$ cat config.mk
export PLATFORM = asap7
export DESIGN_NAME = writeback_stage
export DESIGN_NICKNAME = d
export VERILOG_FILES = /design/src/rtl/writeback_stage_pkg.sv /design/src/rtl/writeback_stage_load_extract.sv /design/src/rtl/writeback_stage.sv
export SDC_FILE = /design/constraint.sdc
export NUM_CORES = 1
export LEC_CHECK = 0
export BUFFER_PORTS_ARGS = -buffer_cell BUFx2_ASAP7_75t_R
export CORE_MARGIN = 1.5
export CORE_UTILIZATION = 45
export CORNER = TC
export DETAILED_ROUTE_END_ITERATION = 10
export GPL_ROUTABILITY_DRIVEN = 0
export PLACE_DENSITY = 0.67
export SYNTH_ARGS = -nofsm -noshare
export SYNTH_HDL_FRONTEND = slang
export SYNTH_SLANG_ARGS = --single-unit
$ cat constraint.sdc
# times in ps, capacitances in fF
create_clock -name clk -period 770 [get_ports clk]
set_input_delay 38.5 -clock clk [delete_from_list [all_inputs] [get_ports clk]]
set_output_delay 38.5 -clock clk [all_outputs]
set_load 5 [all_outputs]
$ cat src/rtl/writeback_stage_pkg.sv
// Shared types and constants for the writeback stage: source/size selectors and FSM states.
package writeback_stage_pkg;

    typedef enum logic [1:0] {
        WB_SEL_ALU  = 2'd0,
        WB_SEL_LOAD = 2'd1,
        WB_SEL_PC4  = 2'd2,
        WB_SEL_RSVD = 2'd3
    } wb_sel_e;

    typedef enum logic [1:0] {
        LS_BYTE  = 2'd0,
        LS_HALF  = 2'd1,
        LS_WORD  = 2'd2,
        LS_DWORD = 2'd3
    } load_size_e;

    typedef enum logic [1:0] {
        ST_IDLE  = 2'd0,
        ST_HOLD  = 2'd1,
        ST_WRITE = 2'd2
    } wb_state_e;

    localparam logic [63:0] PC_STEP = 64'd4;

endpackage

$ cat src/rtl/writeback_stage_load_extract.sv
// Combinational load lane selection and sign/zero extension from an aligned doubleword.
module load_extract
    import writeback_stage_pkg::*;
(
    input  logic [63:0] data_i,
    input  logic [2:0]  offset_i,
    input  load_size_e  size_i,
    input  logic        unsigned_i,
    output logic [63:0] result_o
);

    logic [7:0]  byte_lane;
    logic [15:0] half_lane;
    logic [31:0] word_lane;

    // Offsets are aligned down to the access size before picking the lane.
    assign byte_lane = data_i[{offset_i, 3'b000} +: 8];
    assign half_lane = data_i[{offset_i[2:1], 4'b0000} +: 16];
    assign word_lane = data_i[{offset_i[2], 5'b00000} +: 32];

    always_comb begin
        result_o = data_i;
        case (size_i)
            LS_BYTE:  result_o = unsigned_i ? {56'd0, byte_lane}
                                            : {{56{byte_lane[7]}}, byte_lane};
            LS_HALF:  result_o = unsigned_i ? {48'd0, half_lane}
                                            : {{48{half_lane[15]}}, half_lane};
            LS_WORD:  result_o = unsigned_i ? {32'd0, word_lane}
                                            : {{32{word_lane[31]}}, word_lane};
            default:  result_o = data_i;
        endcase
    end

endmodule

$ cat src/rtl/writeback_stage.sv
// MEM/WB latch plus IDLE/HOLD/WRITE handshake FSM driving the register-file write port.
// Optional retired-instruction counter enabled by defining WB_RETIRE_CNT_EN.
module writeback_stage
    import writeback_stage_pkg::*;
(
    input  logic        clk,
    input  logic        reset,
    input  logic        memory_done,
    input  logic [63:0] loaded_data,
    input  logic [63:0] alu_data,
    input  logic [63:0] pc,
    input  logic [4:0]  rd,
    input  logic        reg_write,
    input  logic [1:0]  wb_sel,
    input  logic [1:0]  load_size,
    input  logic        load_unsigned,
    output logic        mem_wb_pipeline_valid,
    output logic        rf_write_enable,
    output logic [4:0]  rf_write_addr,
    output logic [63:0] rf_write_data,
    output logic        wb_done,
    output logic [63:0] retired_count
);

    wb_state_e   state_q, state_d;
    logic [63:0] loaded_q, alu_q, pc_q;
    logic [4:0]  rd_q;
    logic        reg_write_q;
    wb_sel_e     wb_sel_q;
    load_size_e  load_size_q;
    logic        load_unsigned_q;
    logic        capture;
    logic [63:0] load_value;
    logic [63:0] wb_value;

    assign capture = (state_q == ST_IDLE) && memory_done;

    always_ff @(posedge clk) begin
        if (reset) begin
            state_q <= ST_IDLE;
        end else begin
            state_q <= state_d;
        end
    end

    always_comb begin
        state_d = state_q;
        case (state_q)
            ST_IDLE:  if (memory_done)  state_d = ST_HOLD;
            ST_HOLD:  if (!memory_done) state_d = ST_WRITE;
            ST_WRITE: state_d = ST_IDLE;
            default:  state_d = ST_IDLE;
        endcase
    end

    // Capture happens only from IDLE, so a lingering memory_done cannot overwrite a held result.
    always_ff @(posedge clk) begin
        if (reset) begin
            loaded_q        <= 64'd0;
            alu_q           <= 64'd0;
            pc_q            <= 64'd0;
            rd_q            <= 5'd0;
            reg_write_q     <= 1'b0;
            wb_sel_q        <= WB_SEL_ALU;
            load_size_q     <= LS_BYTE;
            load_unsigned_q <= 1'b0;
        end else if (capture) begin
            loaded_q        <= loaded_data;
            alu_q           <= alu_data;
            pc_q            <= pc;
            rd_q            <= rd;
            reg_write_q     <= reg_write;
            wb_sel_q        <= wb_sel_e'(wb_sel);
            load_size_q     <= load_size_e'(load_size);
            load_unsigned_q <= load_unsigned;
        end
    end

    load_extract u_load_extract (
        .data_i     (loaded_q),
        .offset_i   (alu_q[2:0]),
        .size_i     (load_size_q),
        .unsigned_i (load_unsigned_q),
        .result_o   (load_value)
    );

    always_comb begin
        case (wb_sel_q)
            WB_SEL_LOAD: wb_value = load_value;
            WB_SEL_PC4:  wb_value = pc_q + PC_STEP;
            default:     wb_value = alu_q;
        endcase
    end

    // Outputs are forced low while reset is high so an aborted WRITE never strobes the file.
    always_comb begin
        mem_wb_pipeline_valid = 1'b0;
        rf_write_enable       = 1'b0;
        rf_write_addr         = 5'd0;
        rf_write_data         = 64'd0;
        wb_done               = 1'b0;
        if (!reset) begin
            case (state_q)
                ST_HOLD:  mem_wb_pipeline_valid = 1'b1;
                ST_WRITE: begin
                    wb_done         = 1'b1;
                    rf_write_addr   = rd_q;
                    rf_write_data   = wb_value;
                    rf_write_enable = reg_write_q && (rd_q != 5'd0);
                end
                default: ;
            endcase
        end
    end

`ifdef WB_RETIRE_CNT_EN
    logic [63:0] retired_q;

    always_ff @(posedge clk) begin
        if (reset) begin
            retired_q <= 64'd0;
        end else if (state_q == ST_WRITE) begin
            retired_q <= retired_q + 64'd1;
        end
    end

    assign retired_count = reset ? 64'd0 : retired_q;
`else
    assign retired_count = 64'd0;
`endif

endmodule

**After elaboration in Yosys (flattened, before gate mapping)**

Cells that the tools add are included.

- Word-level logic and storage cells: 45
- Register bits: 205
- Output and inout port bits: 136

- Multiplexer cells: 18
- $add $sub $neg: 1
- Reduce and logical (&&, ||, !) cells: 6
- Equality and inequality tests: 8
- Shift-type cells: 3

Operator list:

| kind | number |
|---|---|
| $mux 64 | 5 |
| $pmux 64 s3 | 1 |
| $pmux 64 s2 | 1 |
| $add 64x3->64 const B | 1 |
| $shiftx 64x7->16 | 1 |
| $shiftx 64x7->32 | 1 |
| $shiftx 64x7->8 | 1 |
| $mux 5 | 2 |
| $eq 2x1->1 const B | 3 |
| $eq 2x2->1 const B | 3 |
| $mux 1 | 6 |
| $reduce_bool 5->1 | 1 |
| $logic_not 2->1 | 2 |
| $mux 2 | 2 |
| $ne 2x2->1 const B | 2 |
| $pmux 2 s2 | 1 |
| $logic_and 1x1->1 | 2 |
| $reduce_and 2->1 | 1 |

**Depth between registers and ports, before layout**

Gate-level depths: netlist (run 1).

- Word-level depth: 6
- Gate-level depth with buffers: 10

**Hierarchy**

From an unflattened synthesis (run 1), not the netlist that was laid out.

- Cells, all modules: 1764
- Area, all modules: 204.105 sq um

By module, submodules not included:

| module | cells an instance | instances | area an instance (sq um) |
|---|---|---|---|
| writeback_stage | 1434 | 1 | 172.336 |
| load_extract | 330 | 1 | 31.770 |

**Worst setup path after synthesis (run 1)**

OpenSTA, ideal clock, no wires.

- Path type: reg2out
- Start: register pc_q[16]
- End: output port rf_write_data[63]
- Path slack: 355.0 ps
- Data required time: 731.5 ps
- Data arrival time: 376.5 ps
- Buffers on the path: 2
- Cell stages (with the launch flop): 9
- Cell sequence: DFFHQNx1 > OR4x1 > OR5x1 > BUFx2 > OR4x1 > BUFx2 > OR4x1 > XOR2x2 > AO32x1

- Longest elaborated chain between the ends: 4

RTL lines:

| item | RTL line | RTL |
|---|---|---|
| start: declaration | writeback_stage.sv:26 | `logic [63:0] loaded_q, alu_q, pc_q;` |
| start signal: assignment | writeback_stage.sv:70 | `pc_q <= pc;` |
| $add 64x3->64 | writeback_stage.sv:90 | `WB_SEL_PC4: wb_value = pc_q + PC_STEP;` |
| $pmux 64 s2 | writeback_stage.sv:88 | `case (wb_sel_q)` |
| $mux 64 | writeback_stage.sv:103 | `case (state_q)` |
| $mux 64 | writeback_stage.sv:102 | `if (!reset) begin` |
| end: declaration | writeback_stage.sv:20 | `output logic [63:0] rf_write_data,` |

Every way passes these cells.

**Worst setup path in the final report (run 1)**

- Start: register alu_q[2]
- End: output port rf_write_data[51]

- Longest elaborated chain between the ends: 6

RTL lines:

| item | RTL line | RTL |
|---|---|---|
| start: declaration | writeback_stage.sv:26 |  |
| start signal: assignment | writeback_stage.sv:69 | `alu_q <= alu_data;` |
| $shiftx 64x7->32, or another cell as far along | writeback_stage_load_extract.sv:19 | `assign word_lane = data_i[{offset_i[2], 5'b00000} +: 32];` |
| $mux 64 (on tied branches) | writeback_stage_load_extract.sv:28, writeback_stage_load_extract.sv:24, writeback_stage_load_extract.sv:26 |  |
| $pmux 64 s3 (*) | writeback_stage_load_extract.sv:23 | `case (size_i)` |
| $pmux 64 s2 (*) | writeback_stage.sv:88 |  |
| $mux 64 (*) | writeback_stage.sv:103 |  |
| $mux 64 (*) | writeback_stage.sv:102 |  |

Mark *: on every way between the ends. The rest lies on a longest branch, timed or not.

==> run_summary.xml, run 1 <==
<?xml version="1.0" encoding="UTF-8"?>
<metrics>
  <group name="critical_path">
    <metric name="path_cells" unit="">INVx1, AOI21x1, AO22x1, OA211x2, OA21x2, OA31x2, BUFx2</metric>
    <metric name="startpoint_type" unit="">register</metric>
    <metric name="crit_buf_inv" unit="">2</metric>
    <metric name="timing.critical_path.required" unit="ps">732</metric>
    <metric name="worstSetupStartpoint" unit="">alu_q[2]$_SDFFE_PP0P_</metric>
    <metric name="timing.critical_path.fanout_max" unit="">46</metric>
    <metric name="regToRegStartpoint" unit="">state_q[1]$_SDFFE_PP0P_</metric>
    <metric name="arrival" unit="ps">609</metric>
    <metric name="path_depth" unit="">7</metric>
    <metric name="crit_path_max_incr_delay" unit="ps">107</metric>
    <metric name="top_family_by_delay_on_critical_path" unit="">compound AO/OA/AOI/OAI gates</metric>
    <metric name="critical_path.endpoint_type" unit="">output port</metric>
    <metric name="rr_worst_depth" unit="">7</metric>
    <metric name="r2r_slack" unit="ps">373</metric>
    <metric name="worst_setup_path_endpoint" unit="">rf_write_data[51]</metric>
    <metric name="slowest_stage" unit="">OA211x2</metric>
    <metric name="worst-setup-path-type" unit="">reg2out</metric>
    <metric name="worstReg2RegEnd" unit="">loaded_q[37]$_SDFFE_PP0P_</metric>
  </group>
  <group name="drt">
    <metric name="wire_length_per_cell" unit="um">2.58</metric>
    <metric name="route.vias.total" unit="">18771</metric>
    <metric name="wirelength" unit="mm">6.47</metric>
    <metric name="drcViolationCount" unit="">0</metric>
    <metric name="first_iter_violations" unit="">598</metric>
    <metric name="dr.pass1.iters" unit="">4</metric>
    <metric name="detail_route.vias_per_cell" unit="">7.49</metric>
    <metric name="drtAntennaViolNets" unit="">0</metric>
  </group>
  <group name="grt">
    <metric name="global_route.usage.total" unit="%">12.8</metric>
    <metric name="first_global_vias" unit="">15778</metric>
    <metric name="grt.overflow.total" unit="">0</metric>
    <metric name="m4_usage" unit="%">4.30</metric>
    <metric name="grt_util_m2" unit="%">29.8</metric>
    <metric name="grt_start_max_net_pins" unit="">151</metric>
    <metric name="grt_pass1_wl" unit="mm">9.10</metric>
    <metric name="grt_util_m3" unit="%">24.8</metric>
    <metric name="grt-busiest-layer" unit="">M2</metric>
  </group>
  <group name="die">
    <metric name="starting_utilization_of_the_core_area" unit="%">45.8</metric>
    <metric name="die_w" unit="um">23.6</metric>
    <metric name="floorplan.die_area" unit="um2">556</metric>
    <metric name="fp.dieH" unit="um">23.6</metric>
    <metric name="pin_count" unit="">342</metric>
    <metric name="core.rowCount" unit="">75</metric>
    <metric name="design.core.area" unit="um2">417</metric>
  </group>
  <group name="pwr">
    <metric name="power_frac_clock" unit="%">31.0</metric>
    <metric name="power.share.sequential" unit="%">41.2</metric>
    <metric name="power.total" unit="mW">0.929</metric>
    <metric name="power.density_cell_area" unit="nW/um2">3630</metric>
    <metric name="switchingPower" unit="mW">0.277</metric>
    <metric name="power.switching_fraction" unit="%">29.8</metric>
    <metric name="max-vdd-ir-drop" unit="mV">1.45</metric>
    <metric name="comb_power_share" unit="%">27.8</metric>
    <metric name="leakagePower" unit="nW">225</metric>
    <metric name="internal-power" unit="mW">0.651</metric>
  </group>
  <group name="timing">
    <metric name="number_of_pins_with_negative_max_slew_slack_in_the_final_report" unit="">0</metric>
    <metric name="tightestPinTransition" unit="ps">301</metric>
    <metric name="grt_setup_unrepaired" unit="">no</metric>
    <metric name="min_period_over_period" unit="%">84.1</metric>
    <metric name="final-hold-violation-count" unit="">0</metric>
    <metric name="max_freq" unit="MHz">1540</metric>
    <metric name="finalSetupViolations" unit="">0</metric>
    <metric name="totalNegativeSetupSlack" unit="ps">0</metric>
    <metric name="skew" unit="ps">3.67</metric>
    <metric name="fin_worst_hold_slack" unit="ps">7.28</metric>
    <metric name="max-slew-margin-rel" unit="%">5.79</metric>
    <metric name="min_period" unit="ps">647</metric>
  </group>
  <group name="cts">
    <metric name="clk_latency" unit="ps">99</metric>
    <metric name="cts.htree.levels" unit="">1</metric>
    <metric name="cts_buffers" unit="">27</metric>
    <metric name="tritoncts" unit="">built</metric>
    <metric name="clock_pin_slew_of_the_registers_on_the_worst_case_setup_and_hold_paths" unit="ps">16</metric>
    <metric name="cts_setup_buffers" unit="">0</metric>
    <metric name="number_of_buffers_inserted_for_hold_repair_after_clock_tree_synthesis" unit="">383</metric>
    <metric name="cts-resized-gates" unit="">0</metric>
    <metric name="number_of_buffers_on_the_longest_clock_path" unit="">3</metric>
    <metric name="clkSinkCount" unit="">205</metric>
    <metric name="root_buf_cell" unit="">BUFx4</metric>
  </group>
  <group name="yosys">
    <metric name="synth_ff_type" unit="">DFFHQNx1</metric>
    <metric name="synth_seq_area_share" unit="%">31.3</metric>
    <metric name="synth_async_sr_flop_share" unit="%">0</metric>
    <metric name="avgSynthCellArea" unit="um2">0.122</metric>
    <metric name="synth_seq_cells" unit="">205</metric>
    <metric name="synthCells" unit="">1563</metric>
    <metric name="synth.lib_cells_used.distinct" unit="">34</metric>
    <metric name="synthesis.yosys.warnings" unit="">1</metric>
    <metric name="cell_area_after_synthesis" unit="um2">191</metric>
  </group>
  <group name="run_status">
    <metric name="status" unit="">finished, final reports clean</metric>
  </group>
  <group name="placement">
    <metric name="post-dp-hpwl" unit="mm">4.55</metric>
    <metric name="portBuffers" unit="">277</metric>
  </group>
  <group name="finish">
    <metric name="layout_common_cells" unit="">883 x BUFx2, 286 x NAND2x1, 274 x OA211x2</metric>
    <metric name="layout.cells.most_common" unit="">BUFx2</metric>
    <metric name="post-route-util" unit="%">61.3</metric>
    <metric name="ratio_of_cells_with_drive_above_1_in_the_final_layout" unit="%">58.2</metric>
    <metric name="antenna-diode-count" unit="">0</metric>
    <metric name="fin_nets" unit="">2544</metric>
    <metric name="area_growth_syn_to_layout" unit="%">34.0</metric>
  </group>
  <group name="hold_path">
    <metric name="worst_hold_path_type" unit="">in2reg</metric>
  </group>
  <group name="flow_run">
    <metric name="drv.max_cap_violation_count" unit="">0</metric>
  </group>
</metrics>
==> Yosys cell counts (9+ instances only) <==
| master | instances | area (um2) |
|---|---|---|
| AND2x2 | 29 | 2.54 |
| AND3x1 | 27 | 2.36 |
| AO21x1 | 37 | 3.24 |
| AO221x1 | 26 | 3.79 |
| AO32x1 | 20 | 2.33 |
| AOI21x1 | 11 | 1.28 |
| BUFx2 | 200 | 14.6 |
| DFFHQNx1 | 205 | 59.8 |
| INVx1 | 104 | 4.55 |
| NAND2x1 | 286 | 25.0 |
| NOR2x1 | 34 | 2.97 |
| OA211x2 | 274 | 32.0 |
| OA21x2 | 52 | 5.31 |
| OA31x2 | 29 | 6.34 |
| OAI21x1 | 27 | 3.15 |
| OAI22x1 | 14 | 2.04 |
| OR2x2 | 25 | 2.19 |
| OR3x1 | 76 | 6.65 |
| OR4x1 | 31 | 3.16 |
| OR4x2 | 9 | 1.05 |
| OR5x1 | 17 | 1.98 |
==> tightest hold or removal path: stages <==
cell	delay, ps
BUFx2	15
BUFx2	18
BUFx2	18
OA211x2	30
==> metrics by stage <==
step / setup WS, ps / area [um2] / std cells
after global routing: 104 / 256 / 2507
after detailed placement: 242 / 204 / 1859
after floorplan: 355 / 193 / 1626
after global placement: 249 / 204 / 1859
after CTS: 131 / 239 / 2290
final: 123 / 256 / 2507
==> state kept, by name (all words and copies together), names as in the netlist <==
name / count
alu_q: 64
load_size_q: 2
load_unsigned_q: 1
loaded_q: 64
pc_q: 64
rd_q: 5
reg_write_q: 1
state_q: 2
wb_sel_q: 2
==> worst min path at each step <==
stage / start / to / slack, ps / depth (start not counted)
after floorplan: memory_done / state_q[0]$_SDFFE_PP0P_ / 41 / 1
after CTS: alu_data[17] / alu_q[17]$_SDFFE_PP0P_ / -33 / 2
after global placement: memory_done / state_q[0]$_SDFFE_PP0P_ / 60 / 2
final: pc[12] / pc_q[12]$_SDFFE_PP0P_ / 7 / 4
after detailed placement: memory_done / state_q[0]$_SDFFE_PP0P_ / 61 / 2
after global routing: pc[12] / pc_q[12]$_SDFFE_PP0P_ / -0.4 / 4
==> per-layer routing <==
layer  vias up  wire, um
M7           -         0
M6           0         0
M5           4       292
M4         286       813
M3        1494      3030
M2        9927      2340
M1        7060         -
==> kinds of logic (layout without fill, tap and decap cells) <==
| logic type | after synthesis | count (layout) | synth area share [%] |
|---|---|---|---|
| buffers and inverters | 309 | 1040 | 10.3 |
| other | 1 | 64 | 0.0229 |
| AOI/OAI and AO/OA | 502 | 502 | 32.2 |
| xor gates and xnor gates | 8 | 8 | 0.673 |
| and+or+nand+nor | 538 | 538 | 25.4 |
| DFF | 205 | 205 | 31.3 |
==> power by group through the flow <==
| stage | combinational (mW) | clock, mW | sequential [mW] |
|---|---|---|---|
| floorplan | 0.171 | 0 | 0.383 |
| global route | 0.268 | 0.301 | 0.384 |
| CTS | 0.232 | 0.289 | 0.382 |
| finish | 0.258 | 0.288 | 0.383 |
| detailed placement | 0.195 | 0 | 0.391 |
| global placement | 0.194 | 0 | 0.391 |
==> final cells by class <==
class	count	area, um2
Timing Repair Buffer	888	65.7
Fill cell	2215	161
Multi-Input combinational cell	1048	111
Inverter	104	4.59
Tap cell	150	4.37
Sequential cell	205	59.8
Clock buffer	45	6.82
Clock inverter	3	0.219
Tie cell	64	2.80
Note: power is estimated with default switching activity, not from simulation.
==> run 2: changes to the inputs <==
Settings changed: ABC_AREA set to 1, PLACE_DENSITY 0.67 to 0.69.
Clock period 770 ps to 525 ps, I/O delays scaled along.
==> run 2 against run 1 <==
Against the previous run:
- the run now ends with max-slew violations unresolved
- non-clock buffer count fell by 337
- setup slack lost 110 ps
- worst hold slack worse by 5.0 ps
- flip-flop and latch count is the same
- via count increased by 0.88%
- sequential share of layout area is 0.15 points lower
- wire length is 4.3% higher
- first-iteration DRC count fell by 22%
- global-route usage down 0.31 points
- largest cell class unchanged
==> run_summary.xml, run 2 <==
<?xml version="1.0" encoding="UTF-8"?>
<metrics>
  <group name="placement">
    <metric name="place_area" unit="um2">234</metric>
    <metric name="preCtsSetupSlack" unit="ps">104</metric>
    <metric name="post-dp-hpwl" unit="mm">5.26</metric>
    <metric name="portBuffers" unit="">277</metric>
    <metric name="place_inst" unit="">2369</metric>
  </group>
  <group name="cts">
    <metric name="cts_setup_buffers" unit="">0</metric>
    <metric name="cts_buffers" unit="">14</metric>
    <metric name="clk_latency" unit="ps">81</metric>
    <metric name="number_of_buffers_on_the_longest_clock_path" unit="">3</metric>
    <metric name="tritoncts" unit="">built</metric>
    <metric name="clkSinkCount" unit="">205</metric>
    <metric name="root_buf_cell" unit="">BUFx8</metric>
    <metric name="clock_pin_slew_of_the_registers_on_the_worst_case_setup_and_hold_paths" unit="ps">16</metric>
    <metric name="cts.htree.levels" unit="">1</metric>
  </group>
  <group name="drt">
    <metric name="drtAntennaViolNets" unit="">0</metric>
    <metric name="route.vias.total" unit="">18936</metric>
    <metric name="wirelength" unit="mm">6.75</metric>
    <metric name="wl_m4" unit="mm">1.01</metric>
    <metric name="first_iter_violations" unit="">465</metric>
    <metric name="detail_route.vias_per_cell" unit="">7.18</metric>
    <metric name="drcViolationCount" unit="">0</metric>
    <metric name="wire_length_per_cell" unit="um">2.56</metric>
    <metric name="drt-m2-wl" unit="mm">2.57</metric>
    <metric name="dr.pass1.iters" unit="">4</metric>
    <metric name="m3_wirelength" unit="mm">2.95</metric>
  </group>
  <group name="timing">
    <metric name="skew" unit="ps">5.27</metric>
    <metric name="max_freq" unit="MHz">1970</metric>
    <metric name="fin_worst_hold_slack" unit="ps">2.23</metric>
    <metric name="timing.final.ws_setup" unit="ps">17.3</metric>
    <metric name="min_period_over_period" unit="%">96.7</metric>
    <metric name="min_period" unit="ps">508</metric>
    <metric name="tightestPinTransition" unit="ps">330</metric>
    <metric name="max-slew-margin-rel" unit="%">-3.04</metric>
    <metric name="number_of_pins_with_negative_max_slew_slack_in_the_final_report" unit="">30</metric>
    <metric name="finalSetupViolations" unit="">0</metric>
    <metric name="totalNegativeSetupSlack" unit="ps">0</metric>
    <metric name="final-hold-violation-count" unit="">0</metric>
    <metric name="grt_setup_unrepaired" unit="">no</metric>
  </group>
  <group name="finish">
    <metric name="layout.cells.most_common" unit="">BUFx2</metric>
    <metric name="stdcell_count" unit="">2639</metric>
    <metric name="reg_top3" unit="">alu_q: 64 flops, loaded_q: 64 flops, pc_q: 64 flops</metric>
    <metric name="layout_common_cells" unit="">529 x BUFx2, 331 x INVx1, 319 x NAND2x1</metric>
    <metric name="post-route-util" unit="%">53.5</metric>
    <metric name="area_growth_syn_to_layout" unit="%">18.0</metric>
    <metric name="final_cell_area" unit="um2">257</metric>
    <metric name="ratio_of_cells_with_drive_above_1_in_the_final_layout" unit="%">35.8</metric>
    <metric name="fin_nets" unit="">2679</metric>
    <metric name="antenna-diode-count" unit="">0</metric>
  </group>
  <group name="die">
    <metric name="starting_utilization_of_the_core_area" unit="%">45.3</metric>
    <metric name="floorplan.die_area" unit="um2">625</metric>
    <metric name="design.core.area" unit="um2">481</metric>
    <metric name="die_w" unit="um">25.0</metric>
    <metric name="fp.dieH" unit="um">25.0</metric>
    <metric name="core.rowCount" unit="">81</metric>
    <metric name="pin_count" unit="">342</metric>
  </group>
  <group name="yosys">
    <metric name="synth_seq_cells" unit="">205</metric>
    <metric name="post-synth-top-count-cell" unit="">INVx1</metric>
    <metric name="yosysTopAreaCell" unit="">DFFHQNx1</metric>
    <metric name="synth_async_sr_flop_share" unit="%">0</metric>
    <metric name="synth_top_cells_by_area" unit="">DFFHQNx1 27%, NAND2x1 13%, NOR2x1 8.6%</metric>
    <metric name="main_combinational_cell_family_by_area_after_synthesis" unit="">compound AO/OA/AOI/OAI gates</metric>
    <metric name="adder_cell_share_of_the_synthesized_area" unit="%">0</metric>
    <metric name="fraction_of_the_mapped_netlist_area_in_simple_logic_gates" unit="%">28.6</metric>
    <metric name="synth.lib_cells_used.distinct" unit="">33</metric>
    <metric name="netlist_top_cells_count" unit="">333 x INVx1, 319 x NAND2x1, 213 x NOR2x1, 205 x DFFHQNx1, 179 x AO21x1</metric>
    <metric name="synth_seq_area_share" unit="%">27.4</metric>
    <metric name="synthCells" unit="">2035</metric>
    <metric name="synth_ff_type" unit="">DFFHQNx1</metric>
    <metric name="synthesis.yosys.warnings" unit="">1</metric>
    <metric name="cell_area_after_synthesis" unit="um2">218</metric>
    <metric name="parity_gate_share_of_the_synthesized_area_counting_xor_and_xnor_cells" unit="%">0.375</metric>
    <metric name="synth_top_area_share" unit="%">27.4</metric>
    <metric name="synth-compound-area-share" unit="%">30.2</metric>
    <metric name="avgSynthCellArea" unit="um2">0.107</metric>
  </group>
  <group name="pwr">
    <metric name="max-vdd-ir-drop" unit="mV">4.16</metric>
    <metric name="leakagePower" unit="nW">215</metric>
    <metric name="power.density_cell_area" unit="nW/um2">4940</metric>
    <metric name="power.total" unit="mW">1.27</metric>
  </group>
  <group name="grt">
    <metric name="grt.overflow.total" unit="">0</metric>
    <metric name="first_global_vias" unit="">17124</metric>
    <metric name="grt_start_max_net_pins" unit="">153</metric>
    <metric name="grt_pass1_wl" unit="mm">9.74</metric>
    <metric name="global_route.usage.total" unit="%">12.5</metric>
  </group>
  <group name="critical_path">
    <metric name="slowest_stage" unit="">DFFHQNx2</metric>
    <metric name="worst-setup-path-type" unit="">reg2out</metric>
    <metric name="path_cells" unit="">INVx2, BUFx3, AOI21x1, OAI21x1, AOI21x1, AOI21x1, BUFx3, NAND2x1, AOI21x1, AOI21x1, BUFx2</metric>
    <metric name="crit_path_max_incr_delay" unit="ps">77</metric>
    <metric name="timing.critical_path.required" unit="ps">499</metric>
    <metric name="startpoint_type" unit="">register</metric>
    <metric name="top_family_by_delay_on_critical_path" unit="">buffers and inverters</metric>
    <metric name="arrival" unit="ps">481</metric>
    <metric name="crit_top_cell" unit="">AOI21x1</metric>
    <metric name="critical_path.endpoint_type" unit="">output port</metric>
    <metric name="crit_buf_inv" unit="">4</metric>
    <metric name="timing.critical_path.fanout_max" unit="">32</metric>
  </group>
  <group name="hold_path">
    <metric name="worst_hold_path_type" unit="">in2reg</metric>
  </group>
  <group name="flow_run">
    <metric name="drv.max_cap_violation_count" unit="">0</metric>
  </group>
  <group name="run_status">
    <metric name="status" unit="">complete, but fails checks</metric>
    <metric name="failed_checks" unit="">max-slew violations</metric>
  </group>
</metrics>
==> run 2: changes by cell type after synthesis, moves of 24 or more <==
cell	before	now
INVx1	104	333
NOR2x1	34	213
AO21x1	37	179
OA211x2	274	155
AOI21x1	11	120
AND2x2	29	121
OR3x1	76	4
OA21x2	52	14
OAI21x1	27	63
NAND2x1	286	319
OR4x1	31	1
OA31x2	29	0
AOI22x1	0	27
OR2x2	25	1
==> run 2: final timing paths <==
check | start | endpoint | slack (ps) | cells after the start
max | alu_q[2]$_SDFFE_PP0P_ | rf_write_data[50] | 17 | 11
max reg2reg | state_q[1]$_SDFFE_PP0P_ | loaded_q[46]$_SDFFE_PP0P_ | 178 | 5
min | alu_data[15] | alu_q[15]$_SDFFE_PP0P_ | 2 | 4
min reg2reg | alu_q[39]$_SDFFE_PP0P_ | alu_q[39]$_SDFFE_PP0P_ | 76 | 2
==> run 2: worst min-delay path, cell delays in order <==
cell and delay (ps):
BUFx2 15, BUFx2 19, AO21x1 20, AND2x2 18
==> run 2: metal layers <==
layer  vias up  GRT usage (%)  part of all wire, %
M7           -              0                    0
M6           0              0                0.044
M5           4           2.13                  3.1
M4         183           5.38                   15
M3        1558           23.1                   44
M2        9935           30.5                   38
M1        7256              -                    -
==> run 2: kinds of logic (layout without fill, tap and decap cells) <==
| kind of cell | after synthesis | in the layout |
|---|---|---|
| AO/OA/AOI/OAI | 594 | 594 |
| flip-flops | 205 | 205 |
| buffers and inverters | 528 | 907 |
| other | 1 | 64 |
| AND/OR/NAND/NOR | 702 | 702 |
| XOR/XNOR | 5 | 5 |
==> run 2: report_power, final <==
part           leakage, nW  switching [mW]  internal (mW)  total (mW)
Combinational          161           0.208          0.160       0.368
Clock                 7.57           0.168          0.195       0.363
Sequential            46.4          0.0337          0.506       0.540
Total                  215           0.410          0.861        1.27
==> run 2: layout make-up <==
type | count | area (um2)
Tap cell | 162 | 4.72
Clock buffer | 20 | 4.96
Timing Repair Buffer | 551 | 41.2
Inverter | 336 | 14.8
Multi-Input combinational cell | 1301 | 129
Sequential cell | 205 | 59.8
Tie cell | 64 | 2.80
Fill cell | 2681 | 224
==> run 2: timing repair <==
item / CTS / global route
endpoints found under the setup margin: 0 / 1
endpoints found under the hold margin: 203 / 0
hold buffers: 250 / 0
resized for setup: 0 / 1
